This design was run with modified .lib files in place of the original ASAP7 PDK's. Gate delays, capacitances and power were changed (see the excerpt below), so these are not the results of the original ASAP7. The PDK's .lef, .gds and wire RC files are unchanged.

===== src/rtl/vm_pkg.sv =====
// Shared definitions for the vending-machine change path: coin encodings, coin values and
// dispenser FSM states.
package vm_pkg;

   localparam int unsigned NumCoins = 5;

   typedef enum logic [2:0] {
      CoinNickel  = 3'd0,
      CoinDime    = 3'd1,
      CoinQuarter = 3'd2,
      CoinFifty   = 3'd3,
      CoinDollar  = 3'd4
   } coin_e;

   typedef enum logic [2:0] {
      StIdle,
      StSelect,
      StIssue,
      StDone,
      StShort
   } state_e;

   // Face value in cents of a coin select.
   function automatic logic [8:0] coin_value(coin_e c);
      case (c)
         CoinNickel:  return 9'd5;
         CoinDime:    return 9'd10;
         CoinQuarter: return 9'd25;
         CoinFifty:   return 9'd50;
         CoinDollar:  return 9'd100;
         default:     return 9'd0;
      endcase
   endfunction

endpackage


===== src/rtl/change_dispenser_if.sv =====
// Request / hopper / status bundle of the change dispenser. The slave modport is the
// dispenser side, the master modport is the payment-logic and hopper side.
interface change_dispenser_if;

   logic       change_valid;
   logic [8:0] change_cents;
   logic       change_ready;
   logic       restock;
   logic       coin_req;
   logic [2:0] coin_sel;
   logic       coin_ack;
   logic       done;
   logic       short_change;
   logic [8:0] remaining;
   logic [6:0] tally_nickel;
   logic [6:0] tally_dime;
   logic [6:0] tally_quarter;
   logic [6:0] tally_fifty;
   logic [6:0] tally_dollar;
   logic [4:0] stock_empty;

   modport slave (
      input  change_valid, change_cents, restock, coin_ack,
      output change_ready, coin_req, coin_sel, done, short_change, remaining,
             tally_nickel, tally_dime, tally_quarter, tally_fifty, tally_dollar, stock_empty
   );

   modport master (
      output change_valid, change_cents, restock, coin_ack,
      input  change_ready, coin_req, coin_sel, done, short_change, remaining,
             tally_nickel, tally_dime, tally_quarter, tally_fifty, tally_dollar, stock_empty
   );

endinterface


===== src/rtl/coin_picker.sv =====
// Greedy coin choice: largest coin whose value fits in the remaining amount and whose tube
// is not empty. Fifty-cent coins are candidates only when DISPENSE_FIFTY_EN is defined.
module coin_picker
   import vm_pkg::*;
(
   input  logic [8:0]          remaining_i,
   input  logic [NumCoins-1:0] stock_empty_i,
   output coin_e               sel_o,
   output logic                found_o
);

   // Priority chain from the largest denomination down.
   always_comb begin
      sel_o   = CoinNickel;
      found_o = 1'b0;
      if (!stock_empty_i[CoinDollar] && remaining_i >= coin_value(CoinDollar)) begin
         sel_o   = CoinDollar;
         found_o = 1'b1;
      end
`ifdef DISPENSE_FIFTY_EN
      else if (!stock_empty_i[CoinFifty] && remaining_i >= coin_value(CoinFifty)) begin
         sel_o   = CoinFifty;
         found_o = 1'b1;
      end
`endif
      else if (!stock_empty_i[CoinQuarter] && remaining_i >= coin_value(CoinQuarter)) begin
         sel_o   = CoinQuarter;
         found_o = 1'b1;
      end else if (!stock_empty_i[CoinDime] && remaining_i >= coin_value(CoinDime)) begin
         sel_o   = CoinDime;
         found_o = 1'b1;
      end else if (!stock_empty_i[CoinNickel] && remaining_i >= coin_value(CoinNickel)) begin
         sel_o   = CoinNickel;
         found_o = 1'b1;
      end
   end

endmodule


===== src/rtl/change_dispenser.sv =====
// Change dispenser: pays a change amount coin by coin, greedy largest-first, tracking tube
// stock and per-request tallies. Optional feature macro: DISPENSE_FIFTY_EN (fifty-cent tube).
module change_dispenser
   import vm_pkg::*;
#(
   parameter int unsigned STOCK_W      = 8,
   parameter int unsigned INIT_NICKEL  = 20,
   parameter int unsigned INIT_DIME    = 20,
   parameter int unsigned INIT_QUARTER = 20,
   parameter int unsigned INIT_FIFTY   = 10,
   parameter int unsigned INIT_DOLLAR  = 10
) (
   input  logic                clk,
   input  logic                cancelReset,
   change_dispenser_if.slave   bus
);

   typedef logic [STOCK_W-1:0] stock_t;

   state_e     state_q, state_d;
   logic [8:0] rem_q, rem_d;
   coin_e      sel_q, sel_d;
   stock_t     nickel_q, nickel_d, dime_q, dime_d, quarter_q, quarter_d, dollar_q, dollar_d;
   logic [6:0] t_nickel_q, t_nickel_d, t_dime_q, t_dime_d, t_quarter_q, t_quarter_d;
   logic [6:0] t_dollar_q, t_dollar_d;
`ifdef DISPENSE_FIFTY_EN
   stock_t     fifty_q, fifty_d;
   logic [6:0] t_fifty_q, t_fifty_d;
`else
   // No fifty tube in this build; the parameter is kept so both builds share one interface.
   logic       unused_init_fifty;
   assign unused_init_fifty = (INIT_FIFTY != 0);
`endif

   logic [NumCoins-1:0] stock_empty;
   coin_e               pick_sel;
   logic                pick_found;

   // Tube-empty flags; an absent fifty tube always reads empty.
   always_comb begin
      stock_empty              = '1;
      stock_empty[CoinNickel]  = (nickel_q == '0);
      stock_empty[CoinDime]    = (dime_q == '0);
      stock_empty[CoinQuarter] = (quarter_q == '0);
      stock_empty[CoinDollar]  = (dollar_q == '0);
`ifdef DISPENSE_FIFTY_EN
      stock_empty[CoinFifty]   = (fifty_q == '0);
`endif
   end

   coin_picker u_picker (
      .remaining_i   (rem_q),
      .stock_empty_i (stock_empty),
      .sel_o         (pick_sel),
      .found_o       (pick_found)
   );

   // Next-state, remaining amount, stock and tally updates.
   always_comb begin
      state_d     = state_q;
      rem_d       = rem_q;
      sel_d       = sel_q;
      nickel_d    = nickel_q;
      dime_d      = dime_q;
      quarter_d   = quarter_q;
      dollar_d    = dollar_q;
      t_nickel_d  = t_nickel_q;
      t_dime_d    = t_dime_q;
      t_quarter_d = t_quarter_q;
      t_dollar_d  = t_dollar_q;
`ifdef DISPENSE_FIFTY_EN
      fifty_d     = fifty_q;
      t_fifty_d   = t_fifty_q;
`endif
      unique case (state_q)
         StIdle: begin
            if (bus.restock) begin
               nickel_d  = stock_t'(INIT_NICKEL);
               dime_d    = stock_t'(INIT_DIME);
               quarter_d = stock_t'(INIT_QUARTER);
               dollar_d  = stock_t'(INIT_DOLLAR);
`ifdef DISPENSE_FIFTY_EN
               fifty_d   = stock_t'(INIT_FIFTY);
`endif
            end
            if (bus.change_valid) begin
               rem_d       = bus.change_cents;
               t_nickel_d  = '0;
               t_dime_d    = '0;
               t_quarter_d = '0;
               t_dollar_d  = '0;
`ifdef DISPENSE_FIFTY_EN
               t_fifty_d   = '0;
`endif
               state_d     = StSelect;
            end
         end
         StSelect: begin
            if (rem_q == '0) begin
               state_d = StDone;
            end else if (pick_found) begin
               sel_d   = pick_sel;
               state_d = StIssue;
            end else begin
               state_d = StShort;
            end
         end
         StIssue: begin
            if (bus.coin_ack) begin
               // The picker only selects coins that fit, so this cannot underflow.
               rem_d   = rem_q - coin_value(sel_q);
               state_d = StSelect;
               unique case (sel_q)
                  CoinNickel: begin
                     if (nickel_q != '0) nickel_d = nickel_q - stock_t'(1);
                     t_nickel_d = t_nickel_q + 7'd1;
                  end
                  CoinDime: begin
                     if (dime_q != '0) dime_d = dime_q - stock_t'(1);
                     t_dime_d = t_dime_q + 7'd1;
                  end
                  CoinQuarter: begin
                     if (quarter_q != '0) quarter_d = quarter_q - stock_t'(1);
                     t_quarter_d = t_quarter_q + 7'd1;
                  end
`ifdef DISPENSE_FIFTY_EN
                  CoinFifty: begin
                     if (fifty_q != '0) fifty_d = fifty_q - stock_t'(1);
                     t_fifty_d = t_fifty_q + 7'd1;
                  end
`endif
                  CoinDollar: begin
                     if (dollar_q != '0) dollar_d = dollar_q - stock_t'(1);
                     t_dollar_d = t_dollar_q + 7'd1;
                  end
                  default: ;
               endcase
            end
         end
         StDone:  state_d = StIdle;
         StShort: state_d = StIdle;
         default: state_d = StIdle;
      endcase
   end

   // State registers; reset abandons any request and reloads the tubes.
   always_ff @(posedge clk or posedge cancelReset) begin
      if (cancelReset) begin
         state_q     <= StIdle;
         rem_q       <= '0;
         sel_q       <= CoinNickel;
         nickel_q    <= stock_t'(INIT_NICKEL);
         dime_q      <= stock_t'(INIT_DIME);
         quarter_q   <= stock_t'(INIT_QUARTER);
         dollar_q    <= stock_t'(INIT_DOLLAR);
         t_nickel_q  <= '0;
         t_dime_q    <= '0;
         t_quarter_q <= '0;
         t_dollar_q  <= '0;
`ifdef DISPENSE_FIFTY_EN
         fifty_q     <= stock_t'(INIT_FIFTY);
         t_fifty_q   <= '0;
`endif
      end else begin
         state_q     <= state_d;
         rem_q       <= rem_d;
         sel_q       <= sel_d;
         nickel_q    <= nickel_d;
         dime_q      <= dime_d;
         quarter_q   <= quarter_d;
         dollar_q    <= dollar_d;
         t_nickel_q  <= t_nickel_d;
         t_dime_q    <= t_dime_d;
         t_quarter_q <= t_quarter_d;
         t_dollar_q  <= t_dollar_d;
`ifdef DISPENSE_FIFTY_EN
         fifty_q     <= fifty_d;
         t_fifty_q   <= t_fifty_d;
`endif
      end
   end

   assign bus.change_ready  = (state_q == StIdle);
   assign bus.coin_req      = (state_q == StIssue);
   assign bus.coin_sel      = sel_q;
   assign bus.done          = (state_q == StDone);
   assign bus.short_change  = (state_q == StShort);
   assign bus.remaining     = rem_q;
   assign bus.tally_nickel  = t_nickel_q;
   assign bus.tally_dime    = t_dime_q;
   assign bus.tally_quarter = t_quarter_q;
   assign bus.tally_dollar  = t_dollar_q;
   assign bus.stock_empty   = stock_empty;
`ifdef DISPENSE_FIFTY_EN
   assign bus.tally_fifty   = t_fifty_q;
`else
   assign bus.tally_fifty   = 7'd0;
`endif

endmodule


===== src/flat_wrapper.sv =====
// flat-port wrapper written by rule: the top's interface ports become plain ports
module change_dispenser_flat import vm_pkg::*;
#(
   parameter int unsigned STOCK_W      = 8,
   parameter int unsigned INIT_NICKEL  = 20,
   parameter int unsigned INIT_DIME    = 20,
   parameter int unsigned INIT_QUARTER = 20,
   parameter int unsigned INIT_FIFTY   = 10,
   parameter int unsigned INIT_DOLLAR  = 10
)
  (clk, cancelReset, bus_change_valid, bus_change_cents, bus_restock, bus_coin_ack, bus_change_ready, bus_coin_req, bus_coin_sel, bus_done, bus_short_change, bus_remaining, bus_tally_nickel, bus_tally_dime, bus_tally_quarter, bus_tally_fifty, bus_tally_dollar, bus_stock_empty);
  change_dispenser_if bus_i ();
  input  logic clk;
  input  logic cancelReset;
  input wire logic [$bits(bus_i.change_valid)-1:0] bus_change_valid;
  input wire logic [$bits(bus_i.change_cents)-1:0] bus_change_cents;
  input wire logic [$bits(bus_i.restock)-1:0] bus_restock;
  input wire logic [$bits(bus_i.coin_ack)-1:0] bus_coin_ack;
  output wire logic [$bits(bus_i.change_ready)-1:0] bus_change_ready;
  output wire logic [$bits(bus_i.coin_req)-1:0] bus_coin_req;
  output wire logic [$bits(bus_i.coin_sel)-1:0] bus_coin_sel;
  output wire logic [$bits(bus_i.done)-1:0] bus_done;
  output wire logic [$bits(bus_i.short_change)-1:0] bus_short_change;
  output wire logic [$bits(bus_i.remaining)-1:0] bus_remaining;
  output wire logic [$bits(bus_i.tally_nickel)-1:0] bus_tally_nickel;
  output wire logic [$bits(bus_i.tally_dime)-1:0] bus_tally_dime;
  output wire logic [$bits(bus_i.tally_quarter)-1:0] bus_tally_quarter;
  output wire logic [$bits(bus_i.tally_fifty)-1:0] bus_tally_fifty;
  output wire logic [$bits(bus_i.tally_dollar)-1:0] bus_tally_dollar;
  output wire logic [$bits(bus_i.stock_empty)-1:0] bus_stock_empty;
  assign bus_i.change_valid = bus_change_valid;
  assign bus_i.change_cents = bus_change_cents;
  assign bus_i.restock = bus_restock;
  assign bus_i.coin_ack = bus_coin_ack;
  assign bus_change_ready = bus_i.change_ready;
  assign bus_coin_req = bus_i.coin_req;
  assign bus_coin_sel = bus_i.coin_sel;
  assign bus_done = bus_i.done;
  assign bus_short_change = bus_i.short_change;
  assign bus_remaining = bus_i.remaining;
  assign bus_tally_nickel = bus_i.tally_nickel;
  assign bus_tally_dime = bus_i.tally_dime;
  assign bus_tally_quarter = bus_i.tally_quarter;
  assign bus_tally_fifty = bus_i.tally_fifty;
  assign bus_tally_dollar = bus_i.tally_dollar;
  assign bus_stock_empty = bus_i.stock_empty;
  change_dispenser #(.STOCK_W(STOCK_W), .INIT_NICKEL(INIT_NICKEL), .INIT_DIME(INIT_DIME), .INIT_QUARTER(INIT_QUARTER), .INIT_FIFTY(INIT_FIFTY), .INIT_DOLLAR(INIT_DOLLAR)) u_core (.clk(clk), .cancelReset(cancelReset), .bus(bus_i));
endmodule

===== config.mk =====
export PLATFORM = asap7
export DESIGN_NAME = change_dispenser_flat
export DESIGN_NICKNAME = d
export VERILOG_FILES = /design/src/rtl/vm_pkg.sv /design/src/rtl/change_dispenser_if.sv /design/src/rtl/coin_picker.sv /design/src/rtl/change_dispenser.sv /design/src/flat_wrapper.sv
export SDC_FILE = /design/constraint.sdc
export NUM_CORES = 1
export LEC_CHECK = 0
export BC_NLDM_LIB_FILES = /design/modified/asap7sc7p5t_AO_RVT_FF_nldm_211120.lib /design/modified/asap7sc7p5t_INVBUF_RVT_FF_nldm_220122.lib /design/modified/asap7sc7p5t_OA_RVT_FF_nldm_211120.lib /design/modified/asap7sc7p5t_SIMPLE_RVT_FF_nldm_211120.lib /design/modified/asap7sc7p5t_SEQ_RVT_FF_nldm_220123.lib
export BUFFER_PORTS_ARGS = -buffer_cell BUFx2_ASAP7_75t_R
export CAP_MARGIN = 30
export CORE_MARGIN = 2
export CORE_UTILIZATION = 50
export CORNER = BC
export DETAILED_ROUTE_END_ITERATION = 7
export PLACE_DENSITY = 0.79
export SLEW_MARGIN = 20
export SYNTH_ARGS = -nofsm -noshare
export SYNTH_HDL_FRONTEND = slang
export SYNTH_SLANG_ARGS = --single-unit
export TNS_END_PERCENT = 30

===== constraint.sdc =====
# times in ps, capacitances in fF
create_clock -name clk -period 805 [get_ports clk]
set_clock_uncertainty 5 [all_clocks]
set_input_delay 40.25 -clock clk [delete_from_list [all_inputs] [get_ports clk]]
set_output_delay 40.25 -clock clk [all_outputs]
set_load 10 [all_outputs]

===== asap7_excerpts/config.mk =====
# From asap7/config.mk (excerpt)
# The design's config.mk overrides what is set with ?=.
export DONT_USE_CELLS          = *x1p*_ASAP7* *xp*_ASAP7*
export DONT_USE_CELLS          += SDF* ICG*
export MIN_ROUTING_LAYER       ?= M2
export MIN_CLK_ROUTING_LAYER   ?= M4
export MAX_ROUTING_LAYER       ?= M7

===== asap7_excerpts/tech.lef =====
# From asap7/lef/asap7_tech_1x_201209.lef (excerpt)
LAYER M1
  TYPE ROUTING ;
  DIRECTION VERTICAL ;
  PITCH 0.036 ;
  WIDTH 0.018 ;
END M1
LAYER M2
  TYPE ROUTING ;
  DIRECTION HORIZONTAL ;
  WIDTH 0.018 ;
  PITCH 0.045 0.036 ;
END M2
LAYER M3
  TYPE ROUTING ;
  DIRECTION VERTICAL ;
  PITCH 0.036 ;
  WIDTH 0.018 ;
END M3
LAYER M4
  TYPE ROUTING ;
  DIRECTION HORIZONTAL ;
  PITCH 0.048 ;
  WIDTH 0.024 ;
END M4
LAYER M5
  TYPE ROUTING ;
  DIRECTION VERTICAL ;
  PITCH 0.048 ;
  WIDTH 0.024 ;
END M5
LAYER M6
  TYPE ROUTING ;
  DIRECTION HORIZONTAL ;
  PITCH 0.064 ;
  WIDTH 0.032 ;
END M6
LAYER M7
  TYPE ROUTING ;
  DIRECTION VERTICAL ;
  PITCH 0.064 ;
  WIDTH 0.032 ;
  TYPE ROUTING ;
  DIRECTION VERTICAL ;
END M7
# From asap7/lef/asap7sc7p5t_28_R_1x_220121a.lef (excerpt)
SITE asap7sc7p5t
  CLASS CORE ;
  SIZE 0.054 BY 0.270 ;
END asap7sc7p5t

===== asap7_excerpts/setRC.tcl =====
# From asap7/setRC.tcl (excerpt)
# Resistance in kohm and capacitance in fF, per um of wire. Final timing uses extracted values instead.
set_layer_rc -layer M2 -resistance 4.62311E-02 -capacitance 1.84542E-01
set_layer_rc -layer M3 -resistance 3.63251E-02 -capacitance 1.53955E-01
set_layer_rc -layer M4 -resistance 2.03083E-02 -capacitance 1.89434E-01
set_layer_rc -layer M5 -resistance 1.93005E-02 -capacitance 1.71593E-01
set_layer_rc -layer M6 -resistance 1.18619E-02 -capacitance 1.76146E-01
set_layer_rc -layer M7 -resistance 1.25311E-02 -capacitance 1.47030E-01
set_wire_rc -signal -resistance 3.23151E-02 -capacitance 1.73323E-01
set_wire_rc -clock -resistance 5.13971E-02 -capacitance 1.44549E-01

===== asap7_excerpts/modified/cells.lib =====
/* modified .lib (not the original values) */
/* An excerpt, not the whole library; the values are the modified ones that the flow read. It holds,
   for a selection of cell families, the type with the most total area after synthesis of the first
   run. It also covers part of the worst setup path after synthesis of the first run. Delay tables
   are given for some arcs of that path, cut to the rows and columns near its slews and loads. Where
   several tables fit an arc's edges, the slowest sets its delay; tables that set no delay on this
   path are left out. Further tables are examples, with their first few index points only. All files
   have the units and conditions of the first. Other cells, attributes and tables are omitted. */
/* /design/modified/asap7sc7p5t_AO_RVT_FF_nldm_211120.lib (modified) */
library (asap7sc7p5t_AO_RVT_FF_nldm_211120) {
  delay_model : table_lookup;
  capacitive_load_unit (1,ff);
  leakage_power_unit : "1pW";
  time_unit : "1ps";
  voltage_unit : "1V";
  nom_voltage : 0.77;
  lu_table_template (delay_template_7x7_x1) {
    variable_1 : input_net_transition;
    variable_2 : total_output_net_capacitance;
  }
  cell (AO21x1_ASAP7_75t_R) {
    area : 0.08748;
    leakage_power () {
      value : 53.3098;
    }
    pin (Y) {
      direction : output;
      function : "(A1 * A2) + (B)";
    }
    pin (A1) {
      direction : input;
      capacitance : 0.570407;
    }
    pin (A2) {
      direction : input;
      capacitance : 0.583439;
    }
    pin (B) {
      direction : input;
      capacitance : 0.583706;
    }
  }
  cell (AO32x1_ASAP7_75t_R) {
    area : 0.11664;
    pin (Y) {
      direction : output;
      function : "(A1 * A2 * A3) + (B1 * B2)";
      timing () {
        related_pin : "A3";
        timing_sense : positive_unate;
        timing_type : combinational;
        when : "(A1 * A2 * B1 * !B2)";
        cell_fall (delay_template_7x7_x1) {
          index_1 ("5, 10, 20");
          index_2 ("0.72, 1.44, 2.88");
          values ( \
            "34.893, 38.8456, 45.4123", \
            "36.7773, 40.7386, 47.3378", \
            "40.6326, 44.595, 51.1808" \
          );
        }
      }
    }
    pin (A1) {
      direction : input;
      capacitance : 0.511458;
    }
    pin (A2) {
      direction : input;
      capacitance : 0.432158;
    }
    pin (A3) {
      direction : input;
      capacitance : 0.476052;
    }
    pin (B1) {
      direction : input;
      capacitance : 0.447036;
    }
    pin (B2) {
      direction : input;
      capacitance : 0.407642;
    }
  }
}
/* /design/modified/asap7sc7p5t_INVBUF_RVT_FF_nldm_220122.lib (modified) */
library (asap7sc7p5t_INVBUF_RVT_FF_nldm_211120) {
  lu_table_template (delay_template_7x7_x1) {
    variable_1 : input_net_transition;
    variable_2 : total_output_net_capacitance;
  }
  cell (BUFx2_ASAP7_75t_R) {
    area : 0.0729;
    leakage_power () {
      value : 35.6612;
    }
    pin (Y) {
      direction : output;
      function : "A";
    }
    pin (A) {
      direction : input;
      capacitance : 0.478945;
    }
  }
  cell (BUFx6f_ASAP7_75t_R) {
    area : 0.1458;
    pin (Y) {
      direction : output;
      function : "A";
      timing () {
        related_pin : "A";
        timing_sense : positive_unate;
        timing_type : combinational;
        cell_rise (delay_template_7x7_x1) {
          index_1 ("20, 40");
          index_2 ("5.76, 11.52, 23.04");
          values ( \
            "15.6401, 18.3307, 23.3224", \
            "18.8795, 21.6376, 26.6275" \
          );
        }
      }
    }
    pin (A) {
      direction : input;
      capacitance : 1.10652;
    }
  }
  cell (INVx1_ASAP7_75t_R) {
    area : 0.04374;
    leakage_power () {
      value : 23.1575;
    }
    pin (Y) {
      direction : output;
      function : "!A";
      timing () {
        related_pin : "A";
        timing_sense : negative_unate;
        timing_type : combinational;
        cell_rise (delay_template_7x7_x1) {
          index_1 ("5, 10, 20");
          index_2 ("1.44, 2.88");
          values ( \
            "8.17137, 12.5794", \
            "10.0883, 14.4764", \
            "13.2878, 18.4854" \
          );
        }
      }
    }
    pin (A) {
      direction : input;
      capacitance : 0.587996;
    }
  }
}
/* /design/modified/asap7sc7p5t_OA_RVT_FF_nldm_211120.lib (modified) */
library (asap7sc7p5t_OA_RVT_FF_nldm_211120) {
  lu_table_template (delay_template_7x7_x1) {
    variable_1 : input_net_transition;
    variable_2 : total_output_net_capacitance;
  }
  cell (OA21x2_ASAP7_75t_R) {
    area : 0.10206;
    leakage_power () {
      value : 89.9787;
    }
    pin (Y) {
      direction : output;
      function : "(A1 * B) + (A2 * B)";
    }
    pin (A1) {
      direction : input;
      capacitance : 0.593623;
    }
    pin (A2) {
      direction : input;
      capacitance : 0.62255;
    }
    pin (B) {
      direction : input;
      capacitance : 0.610868;
    }
  }
  cell (OA22x2_ASAP7_75t_R) {
    area : 0.1458;
    pin (Y) {
      direction : output;
      function : "(A1 * B1) + (A1 * B2) + (A2 * B1) + (A2 * B2)";
      timing () {
        related_pin : "A2";
        timing_sense : positive_unate;
        timing_type : combinational;
        when : "(!A1 * B1 * !B2)";
        cell_rise (delay_template_7x7_x1) {
          index_1 ("10, 20");
          index_2 ("1.44, 2.88");
          values ( \
            "21.1399, 24.1458", \
            "24.4511, 27.4968" \
          );
        }
      }
    }
    pin (A1) {
      direction : input;
      capacitance : 0.586381;
    }
    pin (A2) {
      direction : input;
      capacitance : 0.623607;
    }
    pin (B1) {
      direction : input;
      capacitance : 0.540675;
    }
    pin (B2) {
      direction : input;
      capacitance : 0.593478;
    }
  }
}
/* /design/modified/asap7sc7p5t_SIMPLE_RVT_FF_nldm_211120.lib (modified) */
library (asap7sc7p5t_SIMPLE_RVT_FF_nldm_250407) {
  lu_table_template (delay_template_7x7) {
    variable_1 : input_net_transition;
    variable_2 : total_output_net_capacitance;
  }
  power_lut_template (power_template_7x7) {
    variable_1 : input_transition_time;
    variable_2 : total_output_net_capacitance;
  }
  cell (AND2x2_ASAP7_75t_R) {
    area : 0.08748;
    pin (Y) {
      direction : output;
      function : "(A * B)";
      timing () {
        related_pin : "A";
        timing_sense : positive_unate;
        timing_type : combinational;
        cell_fall (delay_template_7x7) {
          index_1 ("20, 40");
          index_2 ("1.44, 2.88, 5.76");
          values ( \
            "19.8157, 22.0731, 25.917", \
            "25.0816, 27.4386, 31.3662" \
          );
        }
      }
    }
    pin (A) {
      direction : input;
      capacitance : 0.582493;
    }
    pin (B) {
      direction : input;
      capacitance : 0.594321;
    }
  }
  cell (AND3x1_ASAP7_75t_R) {
    area : 0.08748;
    cell_leakage_power : 50.2962;
    leakage_power () {
      value : 50.2962;
    }
    pin (Y) {
      direction : output;
      function : "(A * B * C)";
      internal_power () {
        related_pin : "C";
        rise_power (power_template_7x7) {
          index_1 ("5, 10");
          index_2 ("0.72, 1.44");
          values ( \
            "0.257109, 0.264091", \
            "0.249527, 0.256434" \
          );
        }
      }
    }
    pin (A) {
      direction : input;
      capacitance : 0.672922;
    }
    pin (B) {
      direction : input;
      capacitance : 0.63082;
    }
    pin (C) {
      direction : input;
      capacitance : 0.66478;
    }
  }
  cell (FAx1_ASAP7_75t_R) {
    area : 0.20412;
    cell_leakage_power : 58.172;
    leakage_power () {
      value : 58.172;
    }
    pin (CON) {
      direction : output;
      function : "(!A * !B) + (!A * !CI) + (!B * !CI)";
      timing () {
        related_pin : "B";
        timing_sense : negative_unate;
        timing_type : combinational;
        when : "(A * !CI)";
        cell_fall (delay_template_7x7) {
          index_1 ("10, 20");
          index_2 ("1.44, 2.88, 5.76");
          values ( \
            "16.4601, 22.3152, 33.8074", \
            "19.354, 25.2614, 36.8039" \
          );
        }
      }
    }
    pin (SN) {
      direction : output;
      function : "(A * B * !CI) + (A * !B * CI) + (!A * B * CI) + (!A * !B * !CI)";
    }
    pin (A) {
      direction : input;
      capacitance : 2.02285;
    }
    pin (B) {
      direction : input;
      capacitance : 2.21956;
    }
    pin (CI) {
      direction : input;
      capacitance : 1.63478;
    }
  }
  cell (NAND2x1_ASAP7_75t_R) {
    area : 0.08748;
    cell_leakage_power : 44.5439;
    leakage_power () {
      value : 44.5439;
    }
    pin (Y) {
      direction : output;
      function : "(!A) + (!B)";
      timing () {
        related_pin : "B";
        timing_sense : negative_unate;
        timing_type : combinational;
        cell_rise (delay_template_7x7) {
          index_1 ("5, 10, 20");
          index_2 ("0.72, 1.44, 2.88");
          values ( \
            "6.66568, 8.89394, 13.1366", \
            "8.35014, 10.6105, 14.8625", \
            "10.7494, 13.7388, 18.4733" \
          );
        }
      }
    }
    pin (A) {
      direction : input;
      capacitance : 0.917133;
    }
    pin (B) {
      direction : input;
      capacitance : 0.918467;
    }
  }
  cell (NOR2x1_ASAP7_75t_R) {
    area : 0.08748;
    cell_leakage_power : 19.2666;
    leakage_power () {
      value : 19.2666;
    }
    pin (Y) {
      direction : output;
      function : "(!A * !B)";
      timing () {
        related_pin : "A";
        timing_sense : negative_unate;
        timing_type : combinational;
        cell_rise (delay_template_7x7) {
          index_1 ("5, 10, 20");
          index_2 ("0.72, 1.44");
          values ( \
            "11.2577, 14.392", \
            "13.2798, 16.5141", \
            "15.8849, 19.7412" \
          );
        }
      }
    }
    pin (A) {
      direction : input;
      capacitance : 1.08944;
    }
    pin (B) {
      direction : input;
      capacitance : 1.10419;
    }
  }
  cell (OR3x1_ASAP7_75t_R) {
    area : 0.08748;
    cell_leakage_power : 50.2366;
    leakage_power () {
      value : 50.2366;
    }
    pin (Y) {
      direction : output;
      function : "(A) + (B) + (C)";
      timing () {
        related_pin : "A";
        timing_sense : positive_unate;
        timing_type : combinational;
        cell_rise (delay_template_7x7) {
          index_1 ("5, 10, 20");
          index_2 ("0.72, 1.44, 2.88");
          values ( \
            "10.8842, 13.152, 17.4027", \
            "12.4175, 14.6882, 18.947", \
            "14.5118, 16.8152, 21.1324" \
          );
        }
      }
    }
    pin (A) {
      direction : input;
      capacitance : 0.516419;
    }
    pin (B) {
      direction : input;
      capacitance : 0.484418;
    }
    pin (C) {
      direction : input;
      capacitance : 0.510552;
    }
  }
  cell (TIEHIx1_ASAP7_75t_R) {
    area : 0.04374;
    cell_leakage_power : 0.484314;
    leakage_power () {
      value : 0.484314;
    }
    pin (H) {
      direction : output;
      function : "1";
    }
  }
  cell (XNOR2x2_ASAP7_75t_R) {
    area : 0.16038;
    cell_leakage_power : 66.377;
    leakage_power () {
      value : 66.377;
    }
    pin (Y) {
      direction : output;
      function : "(A * B) + (!A * !B)";
      timing () {
        related_pin : "A";
        timing_sense : non_unate;
        timing_type : combinational;
        cell_rise (delay_template_7x7) {
          index_1 ("5, 10");
          index_2 ("1.44, 2.88");
          values ( \
            "25.2971, 28.0633", \
            "26.7067, 29.4795" \
          );
        }
      }
      internal_power () {
        related_pin : "B";
        rise_power (power_template_7x7) {
          index_1 ("5, 10");
          index_2 ("1.44, 2.88");
          values ( \
            "0.93532, 0.95008", \
            "0.926385, 0.940262" \
          );
        }
      }
    }
    pin (A) {
      direction : input;
      capacitance : 1.07142;
    }
    pin (B) {
      direction : input;
      capacitance : 1.0042;
    }
  }
}
/* /design/modified/asap7sc7p5t_SEQ_RVT_FF_nldm_220123.lib (modified) */
library (asap7sc7p5t_SEQ_RVT_FF_nldm_220123) {
  lu_table_template (delay_template_7x7) {
    variable_1 : input_net_transition;
    variable_2 : total_output_net_capacitance;
  }
  power_lut_template (passive_power_template_7x1) {
    variable_1 : input_transition_time;
  }
  cell (DFFASRHQNx1_ASAP7_75t_R) {
    area : 0.37908;
    leakage_power () {
      value : 87.7087;
    }
    pin (QN) {
      direction : output;
      function : "IQN";
      timing () {
        related_pin : "CLK";
        timing_sense : non_unate;
        timing_type : rising_edge;
        cell_rise (delay_template_7x7) {
          index_1 ("5, 10, 20");
          index_2 ("0.72, 1.44, 2.88");
          values ( \
            "61.6963, 67.5946, 77.33", \
            "64.2265, 70.1417, 79.8818", \
            "68.7486, 74.6644, 84.4036" \
          );
        }
      }
    }
    pin (CLK) {
      direction : input;
      capacitance : 0.457868;
      internal_power () {
        when : "(!D * !RESETN * !SETN * !QN)";
        rise_power (passive_power_template_7x1) {
          index_1 ("5, 10, 20");
          values ( \
            "0.304395, 0.299991, 0.295725" \
          );
        }
      }
    }
    pin (D) {
      direction : input;
      capacitance : 0.56732;
    }
    pin (RESETN) {
      direction : input;
      capacitance : 0.730647;
    }
    pin (SETN) {
      direction : input;
      capacitance : 1.05966;
    }
    ff (IQN,IQNN) {
      clear : "!SETN";
      clocked_on : "CLK";
      next_state : "!D";
      preset : "!RESETN";
    }
  }
}

Results with the modified .lib:
# Cells and area after synthesis of the first run, for the excerpt's cell types
# cell count area_um2
set synth_cell_usage {}
lappend synth_cell_usage {DFFASRHQNx1 75 28.431}
lappend synth_cell_usage {AND3x1 45 3.937}
lappend synth_cell_usage {XNOR2x2 21 3.368}
lappend synth_cell_usage {AO21x1 31 2.712}
lappend synth_cell_usage {INVx1 59 2.581}
lappend synth_cell_usage {AND2x2 27 2.362}
lappend synth_cell_usage {NAND2x1 26 2.274}
lappend synth_cell_usage {BUFx2 31 2.260}
lappend synth_cell_usage {OA21x2 20 2.041}
lappend synth_cell_usage {OR3x1 19 1.662}
lappend synth_cell_usage {NOR2x1 14 1.225}
lappend synth_cell_usage {AO32x1 5 0.583}
lappend synth_cell_usage {OA22x2 4 0.583}
lappend synth_cell_usage {BUFx6f 3 0.437}
lappend synth_cell_usage {FAx1 1 0.204}
lappend synth_cell_usage {TIEHIx1 1 0.044}
lappend synth_cell_usage {{types not in the excerpt (25)} 113 13.253}
lappend synth_cell_usage {total 495 67.957}

# Cell delays on the worst setup path before layout of the first run
# Ideal clock, no wire load.
dict set report synth_path_start {
  path_kind {reg2reg}
  launch_clk_at_ps 0.0
}
# cell pins edges input_transition_ps fanout output_load_fF arc_delay_ps out_arrival_ps
set synth_path_arcs {}
lappend synth_path_arcs {DFFASRHQNx1 CLK->QN rise->rise 0.0 1 1.11 62.3 62.3}
lappend synth_path_arcs {BUFx6f A->Y rise->rise 26.9 8 7.10 17.4 79.7}
lappend synth_path_arcs {INVx2 A->Y rise->fall 10.1 8 13.51 23.3 103.0}
lappend synth_path_arcs {AND2x2 A->Y fall->fall 39.6 4 2.72 27.1 130.1}
lappend synth_path_arcs {INVx1 A->Y fall->rise 11.3 1 2.22 12.9 143.0}
lappend synth_path_arcs {FAx1 B->CON rise->fall 18.3 4 3.54 27.4 170.4}
lappend synth_path_arcs {AO21x1 A2->Y fall->fall 51.1 3 1.55 40.4 210.7}
lappend synth_path_arcs {AO32x1 A3->Y fall->fall 19.3 2 1.50 44.6 255.3}
lappend synth_path_arcs {AO21x1 A2->Y fall->fall 19.9 2 1.51 31.8 287.1}
lappend synth_path_arcs {NAND2x1 B->Y fall->rise 17.8 1 0.62 9.8 296.9}
lappend synth_path_arcs {OA22x2 A2->Y rise->rise 12.5 2 1.64 22.4 319.3}
lappend synth_path_arcs {AO21x1 A2->Y rise->rise 13.0 1 0.45 21.7 341.0}
lappend synth_path_arcs {AO32x1 B1->Y rise->rise 10.4 1 0.57 28.6 369.5}
dict set report synth_capture {
  arrival_ps 369.5
  t_required_ps 774.0
  setup_slack_ps 404.5
}

Results with the modified .lib:
==> results.yml, run 1 <==
synthesis:
  synth_ff_type: "DFFASRHQNx1"
  ys_types: 41
  ys_async_sr_fraction_pct: 100
  synth_cells: 495
  yosysWarningCount: 1
  synth_area_um2: 68.0
  synth_area_per_cell_um2: 0.137
  ys_seq_area_share_pct: 41.8
  ys_ff_latch: 75
floorplan:
  die_h_um: 15.7
  die_x_um: 15.7
  core_area_um2: 131
  die-area_um2: 245
  io-pin-count: 70
  rows: 42
  start_util_pct: 51.9
outcome:
  status: "finished, final reports clean"
clock_tree:
  cts_made_buffers: 9
  post_cts_resized: 0
  cts_tree: "built"
  cts_setup_buffers: 0
  cts_sinks: 75
  ctsHtreeMaxLevel: 3
  cts.path.max_buffers: 2
  clockRootBuffer: "BUFx4"
  worstSkewPairLatency_ps: 42
  clkTransAtPathRegs_ps: 15
  hold_buffers: 2
sta:
  grt_setup_unrepaired: "no"
  max_freq_mhz: 1970
  drv_slew: 0
  hold_viol_final: 0
  setup_slack_ps: 296
  fin_hold_ws_ps: 3.09
  fin_crit_sh_pct: 63.2
  period_needed_ps: 509
  finalSetupTns_ps: 0
  final-setup-viol-count: 0
  timing.slew.headroom_pct: 36.1
  worst_pin_slew_ps: 204
global_routing:
  grt_max_degree: 60
  grt_pass1_wl_um: 2250
  grt_pass1_vias: 4548
  track_usage_pct: 7.05
  grt-ovfl-total: 0
place:
  dpl_cell_area_um2: 75.6
  dp_slack_ps: 312
  finalWeightedCongestion: 0.560
  port_buffers: 61
  dp_hpwl_um: 1080
setup_path:
  slowest_delay_ps: 102
  required_ps: 820
  crit_path_frequent_cell: "NAND2x1"
  cp.arrival_ps: 524
  r2r_slack_ps: 296
  cp_max_fo: 31
  critical_path_buf_inv_count: 1
  path_delay_family: "simple AND/OR/NAND/NOR gates"
  cp-start-kind: "register"
  path_cells: "NAND2x1 -> OR2x2 -> INVx1 -> AOI211x1 -> AND2x2 -> AND3x1 -> OR3x1 -> NAND2x1"
  endpoint_kind: "register"
  worst-setup-path-type: "reg -> reg"
  crit_slowest_cell: "INVx1"
final_layout:
  layout_commonest_cell: "TIEHIx1"
  antenna_cells: 0
  synthToLayoutAreaGrowth_pct: 13.8
  final_area_um2: 77.3
  drive_above_1_share_pct: 30.9
  layout_common_cells: "TIEHIx1, DFFASRHQNx1, BUFx2"
  fin_nets: 630
power_and_ir_drop:
  peakVddDrop_mv: 3.10
  p_leak_nw: 22.8
  powerDensity_mw_per_mm2: 8720
routing:
  via_count: 4964
  drt-initial-drc-count: 154
  routed_wl_um: 1420
  drt_pass1_iterations: 4
  via_per_inst: 7.06
  ant_nets: 0
  drc: 0
  wire_per_inst_um: 2.02
hold_path:
  hp-class: "in -> reg"
job:
  cap_violations: 0
## tightest hold or removal path, stage by stage
cell and delay [ps]:
BUFx2 10, AOI22x1 11, OAI22x1 9
## registers in the layout, summed over array words and instances (netlist names)
signal,count
u_core.bus.remaining,9
u_core.dime_q,8
u_core.dollar_q,8
u_core.nickel_q,8
u_core.quarter_q,8
u_core.bus.tally_dime,7
u_core.bus.tally_dollar,7
u_core.bus.tally_nickel,7
u_core.bus.tally_quarter,7
u_core.bus.coin_sel,3
u_core.state_q,3
## area by class of cell
class	instances	area, um^2
tie cells	83	3.63
multi-input cells	320	33.8
flip-flops and latches	75	28.4
fillers	719	53.7
clock inverters	3	0.262
inverters	62	2.78
well taps	84	2.45
repair buffers	64	4.68
clock buffers	12	1.27
## cell families after synthesis
kind of cell    Yosys count  synth area share (%)
flops                    75                  41.8
buf+inv                  98                  8.30
fa+ha+maj                 2                 0.493
compound gates          112                  18.4
xor+xnor                 27                  6.37
simple gates            179                  24.5
other cells               2                 0.129
## report_power, final
| part | switching, W | internal, W |
|---|---|---|
| Combinational | 0.000250 | 0.000147 |
| Sequential | 0.0000567 | 0.000138 |
| Clock | 0.0000462 | 0.0000370 |
| Total | 0.000352 | 0.000322 |
## layer usage
metal	GRT usage (%)	wire length, um	share of wire (%)
M7	0	0	0
M6	0	0	0
M5	2.11	45	3.2
M4	1.98	148	10
M3	14.7	732	52
M2	15.4	493	35
## metrics by stage
step | cells | utilization (%) | total power (W)
finish | 703 | 59.0 | 0.000674
global route | 703 | 59.0 | 0.000701
CTS | 703 | 59.0 | 0.000675
floorplan | 576 | - | 0.000549
global placement | 686 | 57.7 | 0.000586
detailed placement | 686 | 57.7 | 0.000592
## cells in the mapped netlist (2+ instances only)
cell          n  share of area, %
AND2x2       27               3.5
AND2x4        3              0.64
AND3x1       45               5.8
AND4x1        9               1.4
AND5x1        8               1.4
AO21x1       31               4.0
AO221x1       3              0.64
AO32x1        5              0.86
AOI211x1      4               1.0
AOI21x1      18               3.1
BUFx2        31               3.3
BUFx3         2              0.26
BUFx6f        3              0.64
DFFASRHQNx1  75                42
INVx1        59               3.8
INVx2         2              0.17
NAND2x1      26               3.3
NOR2x1       14               1.8
NOR2x2        3              0.64
NOR3x1        2              0.47
OA211x2       5              0.86
OA21x2       20               3.0
OA22x2        4              0.86
OAI21x1      15               2.6
OAI22x1       3              0.64
OR2x2        15               1.9
OR3x1        19               2.4
OR4x1         6              0.90
XNOR2x2      21               5.0
XOR2x2        6               1.4
## final timing paths
kind | from | to | cells past startpoint
max reg2reg | u_core.state_q[2] | u_core.dime_q[5] | 8
min reg2reg | u_core.bus.tally_quarter[6] | u_core.bus.tally_quarter[6] | 1
max in group asynchronous | cancelReset | u_core.dollar_q[3] | 5
min in group asynchronous | cancelReset | u_core.quarter_q[3] | 4
min | bus_change_cents[7] | u_core.bus.remaining[7] | 3
max | u_core.state_q[2] | u_core.dime_q[5] | 8
Power figures use the tool's default switching activity.
==> run 2, diff against run 1 <==
==> constraint.sdc (replaced) <==
# times in ps, capacitances in fF
create_clock -name clk -period 474 [get_ports clk]
set_clock_uncertainty 5 [all_clocks]
set_input_delay 23.7 -clock clk [delete_from_list [all_inputs] [get_ports clk]]
set_output_delay 23.7 -clock clk [all_outputs]
set_load 10 [all_outputs]
Results with the modified .lib:
==> run 2 against run 1 <==
Effect of this change:
- clock power increased by 65%
- combinational power increased by 76%
- non-clock buffer count rose by 12
- critical path depth up 2
- clock-buffer cell count did not move
- power up 71%
- cell count grew 1.8%
- largest cell class unchanged
- hold slack lost 1.3 ps
- cell area rose by 1.2%
- critical path type unchanged
- core utilization grew 0.70 points
- register-to-register slack got worse by 240 ps
- maximum frequency rose by 23%
==> results.yml, run 2 (same netlist as run 1, synthesis figures left out) <==
clock_tree:
  clkTransAtPathRegs_ps: 15
  cts_made_buffers: 9
  post_cts_resized: 0
  cts_tree: "built"
  worstSkewPairLatency_ps: 42
  cts.path.max_buffers: 2
  ctsHtreeMaxLevel: 3
  cts_sinks: 75
  clockRootBuffer: "BUFx4"
  cts_setup_buffers: 0
floorplan:
  start_util_pct: 51.9
  die-area_um2: 245
  die_x_um: 15.7
  die_h_um: 15.7
  core_area_um2: 131
  rows: 42
  io-pin-count: 70
global_routing:
  track_usage_pct: 7.19
  grt_pass1_wl_um: 2310
  grt-ovfl-total: 0
  grt_pass1_vias: 4610
  grt_max_degree: 42
power_and_ir_drop:
  seqPwrFrac_pct: 27.5
  p_switching_w: 0.000603
  clock_power_share_pct: 11.9
  p_int_w: 0.000548
  switching_share_pct: 52.4
  power.total_w: 0.00115
  share_comb_of_total_power_pct: 60.6
  p_leak_nw: 23.1
  peakVddDrop_mv: 4.35
  powerDensity_mw_per_mm2: 14700
setup_path:
  crit_start: "u_core.bus.coin_sel[2]"
  cp-start-kind: "register"
  reg2reg_from: "u_core.bus.coin_sel[2]"
  cp_max_fo: 8
  cp.arrival_ps: 429
  path_cells: "AND2x2 -> INVx1 -> FAx1 -> AO21x1 -> AO32x1 -> AO21x1 -> NAND2x1 -> OA22x2 -> AO21x1 -> AO32x1"
  crit_slowest_cell: "DFFASRHQNx1"
  crit_path_frequent_cell: "AO21x1"
  required_ps: 490
  slowest_delay_ps: 99
  r2r_slack_ps: 61
  worst-setup-path-type: "reg -> reg"
  endpoint_kind: "register"
hold_path:
  hp-class: "in -> reg"
  min_from: "bus_change_cents[6]"
final_layout:
  register_area_um2: 28.4
  synthToLayoutAreaGrowth_pct: 15.1
  multi_input_area_um2: 33.8
  fin_nets: 642
  final_cells: 716
  fillers: 719
  largest_register_ffs: 9
  layout_common_cells: "TIEHIx1, DFFASRHQNx1, BUFx2"
  antenna_cells: 0
  layout_commonest_cell: "TIEHIx1"
  drive_above_1_share_pct: 32.3
sta:
  timing.slew.headroom_pct: 50.6
  hold_viol_final: 0
  drv_slew: 0
  worst_pin_slew_ps: 158
  final-setup-viol-count: 0
  period_needed_ps: 413
  finalSetupTns_ps: 0
  fin_crit_sh_pct: 87.1
  max_freq_mhz: 2420
  grt_setup_unrepaired: "no"
routing:
  ant_nets: 0
  drt_pass1_iterations: 4
  via_count: 4962
  wire_per_inst_um: 2.00
  drc: 0
  via_per_inst: 6.93
  drt-initial-drc-count: 130
  routed_wl_um: 1430
outcome:
  status: "finished, final reports clean"
place:
  dp_hpwl_um: 1090
  finalWeightedCongestion: 0.564
  dpl.cell_count: 692
  port_buffers: 61
job:
  cap_violations: 0
[run 2: metal layers]
layer  GRT usage (%)  up-vias  wire length, um  share of wire [%]
M3              14.8      342              734                 51
M4              2.25       60              154                 11
M5              2.17        0               46                3.2
M2              15.8     2719              498                 35
M7                 0        -                0                  0
M6                 0        0                0                  0
M1                 -     1841                -                  -
[run 2: critical path: cells and delay by family, from the launching register on]
family                   cells  cell delay, ps
AND/OR/NAND/NOR              2              43
AO/OA/AOI/OAI                6             200
buffers and inverters        1              14
adder cells (fa/ha/maj)      1              30
flip-flops                   1              99
[run 2: final timing paths]
kind | cells past startpoint | end
max | 10 | u_core.bus.remaining[8]
min | 3 | u_core.bus.remaining[6]
max reg2reg | 10 | u_core.bus.remaining[8]
min reg2reg | 1 | u_core.bus.tally_quarter[6]
max in group asynchronous | 5 | u_core.dollar_q[3]
min in group asynchronous | 4 | u_core.bus.tally_quarter[0]
[run 2: final cells by class]
| type | count | share of cell area [%] |
|---|---|---|
| tie cells | 83 | 4.64 |
| clock inverters | 4 | 0.391 |
| repair buffers | 76 | 7.21 |
| multi-input cells | 320 | 43.2 |
| well taps | 84 | 3.13 |
| inverters | 62 | 3.56 |
| clock buffers | 12 | 1.51 |
| flip-flops and latches | 75 | 36.3 |
[run 2: what timing repair did]
item / 4_1_cts / 5_1_grt
endpoints found under the hold margin: 38 / 1
setup endpoints to repair: 0 / 0
hold buffers: 7 / 1
[run 2: metrics by stage]
stage	util [%]	hold slack (ps)	cell area (um^2)	setup WS, ps
floorplan	-	20.0	71.5	73.5
global placement	58.1	33.7	76.2	77.1
detailed placement	58.1	34.4	76.2	68.9
CTS	59.6	0.526	78.1	64.8
global route	59.7	0.0214	78.2	48.7
finish	59.7	1.78	78.2	61.0
[run 2: power by group through the flow]
stage                     registers (W)  logic (W)  clock network (W)
after global placement         0.000317   0.000686                  0
after floorplan                0.000280   0.000652                  0
final                          0.000316   0.000698           0.000137
after detailed placement       0.000320   0.000693                  0
after CTS                      0.000316   0.000697           0.000139
after global routing           0.000322   0.000727           0.000148
==> run 3, diff against run 2 <==
--- a/config.mk
+++ b/config.mk
@@ -8,11 +8,11 @@
 export BC_NLDM_LIB_FILES = /design/modified/asap7sc7p5t_AO_RVT_FF_nldm_211120.lib /design/modified/asap7sc7p5t_INVBUF_RVT_FF_nldm_220122.lib /design/modified/asap7sc7p5t_OA_RVT_FF_nldm_211120.lib /design/modified/asap7sc7p5t_SIMPLE_RVT_FF_nldm_211120.lib /design/modified/asap7sc7p5t_SEQ_RVT_FF_nldm_220123.lib
 export BUFFER_PORTS_ARGS = -buffer_cell BUFx2_ASAP7_75t_R
 export CAP_MARGIN = 30
-export CORE_MARGIN = 2
-export CORE_UTILIZATION = 50
+export CORE_ASPECT_RATIO = 0.7
+export CORE_UTILIZATION = 35
 export CORNER = BC
 export DETAILED_ROUTE_END_ITERATION = 7
-export PLACE_DENSITY = 0.79
+export PLACE_DENSITY = 0.62
 export SLEW_MARGIN = 20
 export SYNTH_ARGS = -nofsm -noshare
 export SYNTH_HDL_FRONTEND = slang
Results with the modified .lib:
==> run 3 against run 2 <==
Effect of this change:
- cell count increased by 0.84%
- sequential share of layout area shrank 0.34 points
- combinational power increased by 1%
- clock power grew 3%
- die area up 3.9%
- highest routed layer unchanged
- power is 0.97% higher
- critical path depth did not move
- critical path type unchanged
- global-route usage shrank 0.084 points
- maximum frequency rose by 3.0%
- cell area rose by 0.93%
- register-to-register slack improved by 12 ps
==> results.yml, run 3 (same netlist as run 1, synthesis figures left out) <==
sta:
  finalSetupTns_ps: 0
  period_needed_ps: 401
  fin_crit_sh_pct: 84.6
  max_freq_mhz: 2490
  hold_viol_final: 0
  grt_setup_unrepaired: "no"
  final-setup-viol-count: 0
  timing.slew.headroom_pct: 59.9
  worst_pin_slew_ps: 128
  fin_hold_ws_ps: 1.51
  drv_slew: 0
final_layout:
  largest_register_ffs: 9
  drive_above_1_share_pct: 32.9
  final_cells: 722
  antenna_cells: 0
  layout_commonest_cell: "TIEHIx1"
  synthToLayoutAreaGrowth_pct: 16.2
  fillers: 952
  fin_nets: 648
  layout_common_cells: "TIEHIx1, DFFASRHQNx1, BUFx2"
floorplan:
  die_h_um: 13.7
  core_area_um2: 188
  io-pin-count: 70
  rows: 42
  die-area_um2: 255
  die_x_um: 18.7
  start_util_pct: 36.1
clock_tree:
  clkTransAtPathRegs_ps: 17
  post_cts_resized: 0
  clockRootBuffer: "BUFx4"
  cts_tree: "built"
  worstSkewPairLatency_ps: 43
  cts_sinks: 75
  cts.path.max_buffers: 2
  hold_buffers: 11
  cts_made_buffers: 9
  ctsHtreeMaxLevel: 3
  cts_setup_buffers: 0
place:
  dp_hpwl_um: 1080
  finalWeightedCongestion: 0.550
  port_buffers: 61
  dpl.cell_count: 694
setup_path:
  reg2reg_from: "u_core.bus.coin_sel[2]"
  cp_max_fo: 6
  cp.arrival_ps: 419
  required_ps: 492
  worst-setup-path-type: "reg -> reg"
  cp-start-kind: "register"
  crit_start: "u_core.bus.coin_sel[2]"
  endpoint_kind: "register"
routing:
  drc: 0
  ant_nets: 0
  routed_wl_um: 1460
  wl_m4_um: 132
  via_per_inst: 6.98
  wire_per_inst_um: 2.02
  drt-initial-drc-count: 83
  wl_m2_um: 608
  wl_m3_um: 677
  via_count: 5039
  drt_pass1_iterations: 4
global_routing:
  track_usage_pct: 7.11
  grt_pass1_vias: 4574
  grt_max_degree: 46
  grt_pass1_wl_um: 2280
  grt-ovfl-total: 0
hold_path:
  hp-class: "in -> async"
outcome:
  status: "finished, final reports clean"
power_and_ir_drop:
  p_leak_nw: 23.3
  peakVddDrop_mv: 6.58
  powerDensity_mw_per_mm2: 14700
  power.total_w: 0.00116
job:
  cap_violations: 0
run 3: through the flow:
stage / setup WS [ps] / utilization [%] / area [um^2]
3_5_place_dp: 80.3 / 40.6 / 76.3
6_report: 73.1 / 42.0 / 79.0
3_3_place_gp: 87.0 / 40.6 / 76.3
4_1_cts: 76.8 / 42.0 / 78.9
5_1_grt: 63.1 / 42.0 / 79.0
2_1_floorplan: 73.5 / - / 71.5
run 3: final cells by class:
cell class              instances  area [um^2]  area share [%]
clock buffers                   9        0.919            1.16
clock inverters                 7        0.831            1.05
inverters                      62         2.78            3.53
multi-input cells             320         33.8            42.8
flip-flops and latches         75         28.4            36.0
well taps                      84         2.45            3.10
tie cells                      83         3.63            4.60
repair buffers                 82         6.11            7.74
run 3: per-layer routing:
metal	up-vias	GRT usage, %	share of wire, %
M7	-	0	0
M1	1853	-	-
M3	274	13.3	46
M5	0	1.77	2.7
M6	0	0	0
M4	48	2.20	9.1
M2	2864	17.5	42
run 3: critical path, stage by stage, from the launching register on:
cell and delay (ps):
DFFASRHQNx1 90, AND2x2 29, INVx1 14, FAx1 30, AO21x1 41, AO32x1 47
AO21x1 34, NAND2x1 11, OA22x2 24, AO21x1 24, AO32x1 31
run 3: final timing paths:
check | to | slack [ps] | cells after the start
setup / recovery | u_core.bus.remaining[8] | 73 | 10
hold / removal | u_core.dime_q[0] | 2 | 4
setup reg to reg | u_core.bus.remaining[8] | 73 | 10
hold reg to reg | u_core.bus.tally_quarter[6] | 58 | 1
max in group asynchronous | u_core.dollar_q[2] | 373 | 5
min in group clk | u_core.bus.remaining[1] | 2 | 4
run 3: power by group:
part / switching (W) / internal [W] / leakage, nW
Sequential: 0.0000813 / 0.000234 / 3.69
Clock: 0.0000892 / 0.0000521 / 0.614
Combinational: 0.000446 / 0.000260 / 19.0
Total: 0.000617 / 0.000545 / 23.3
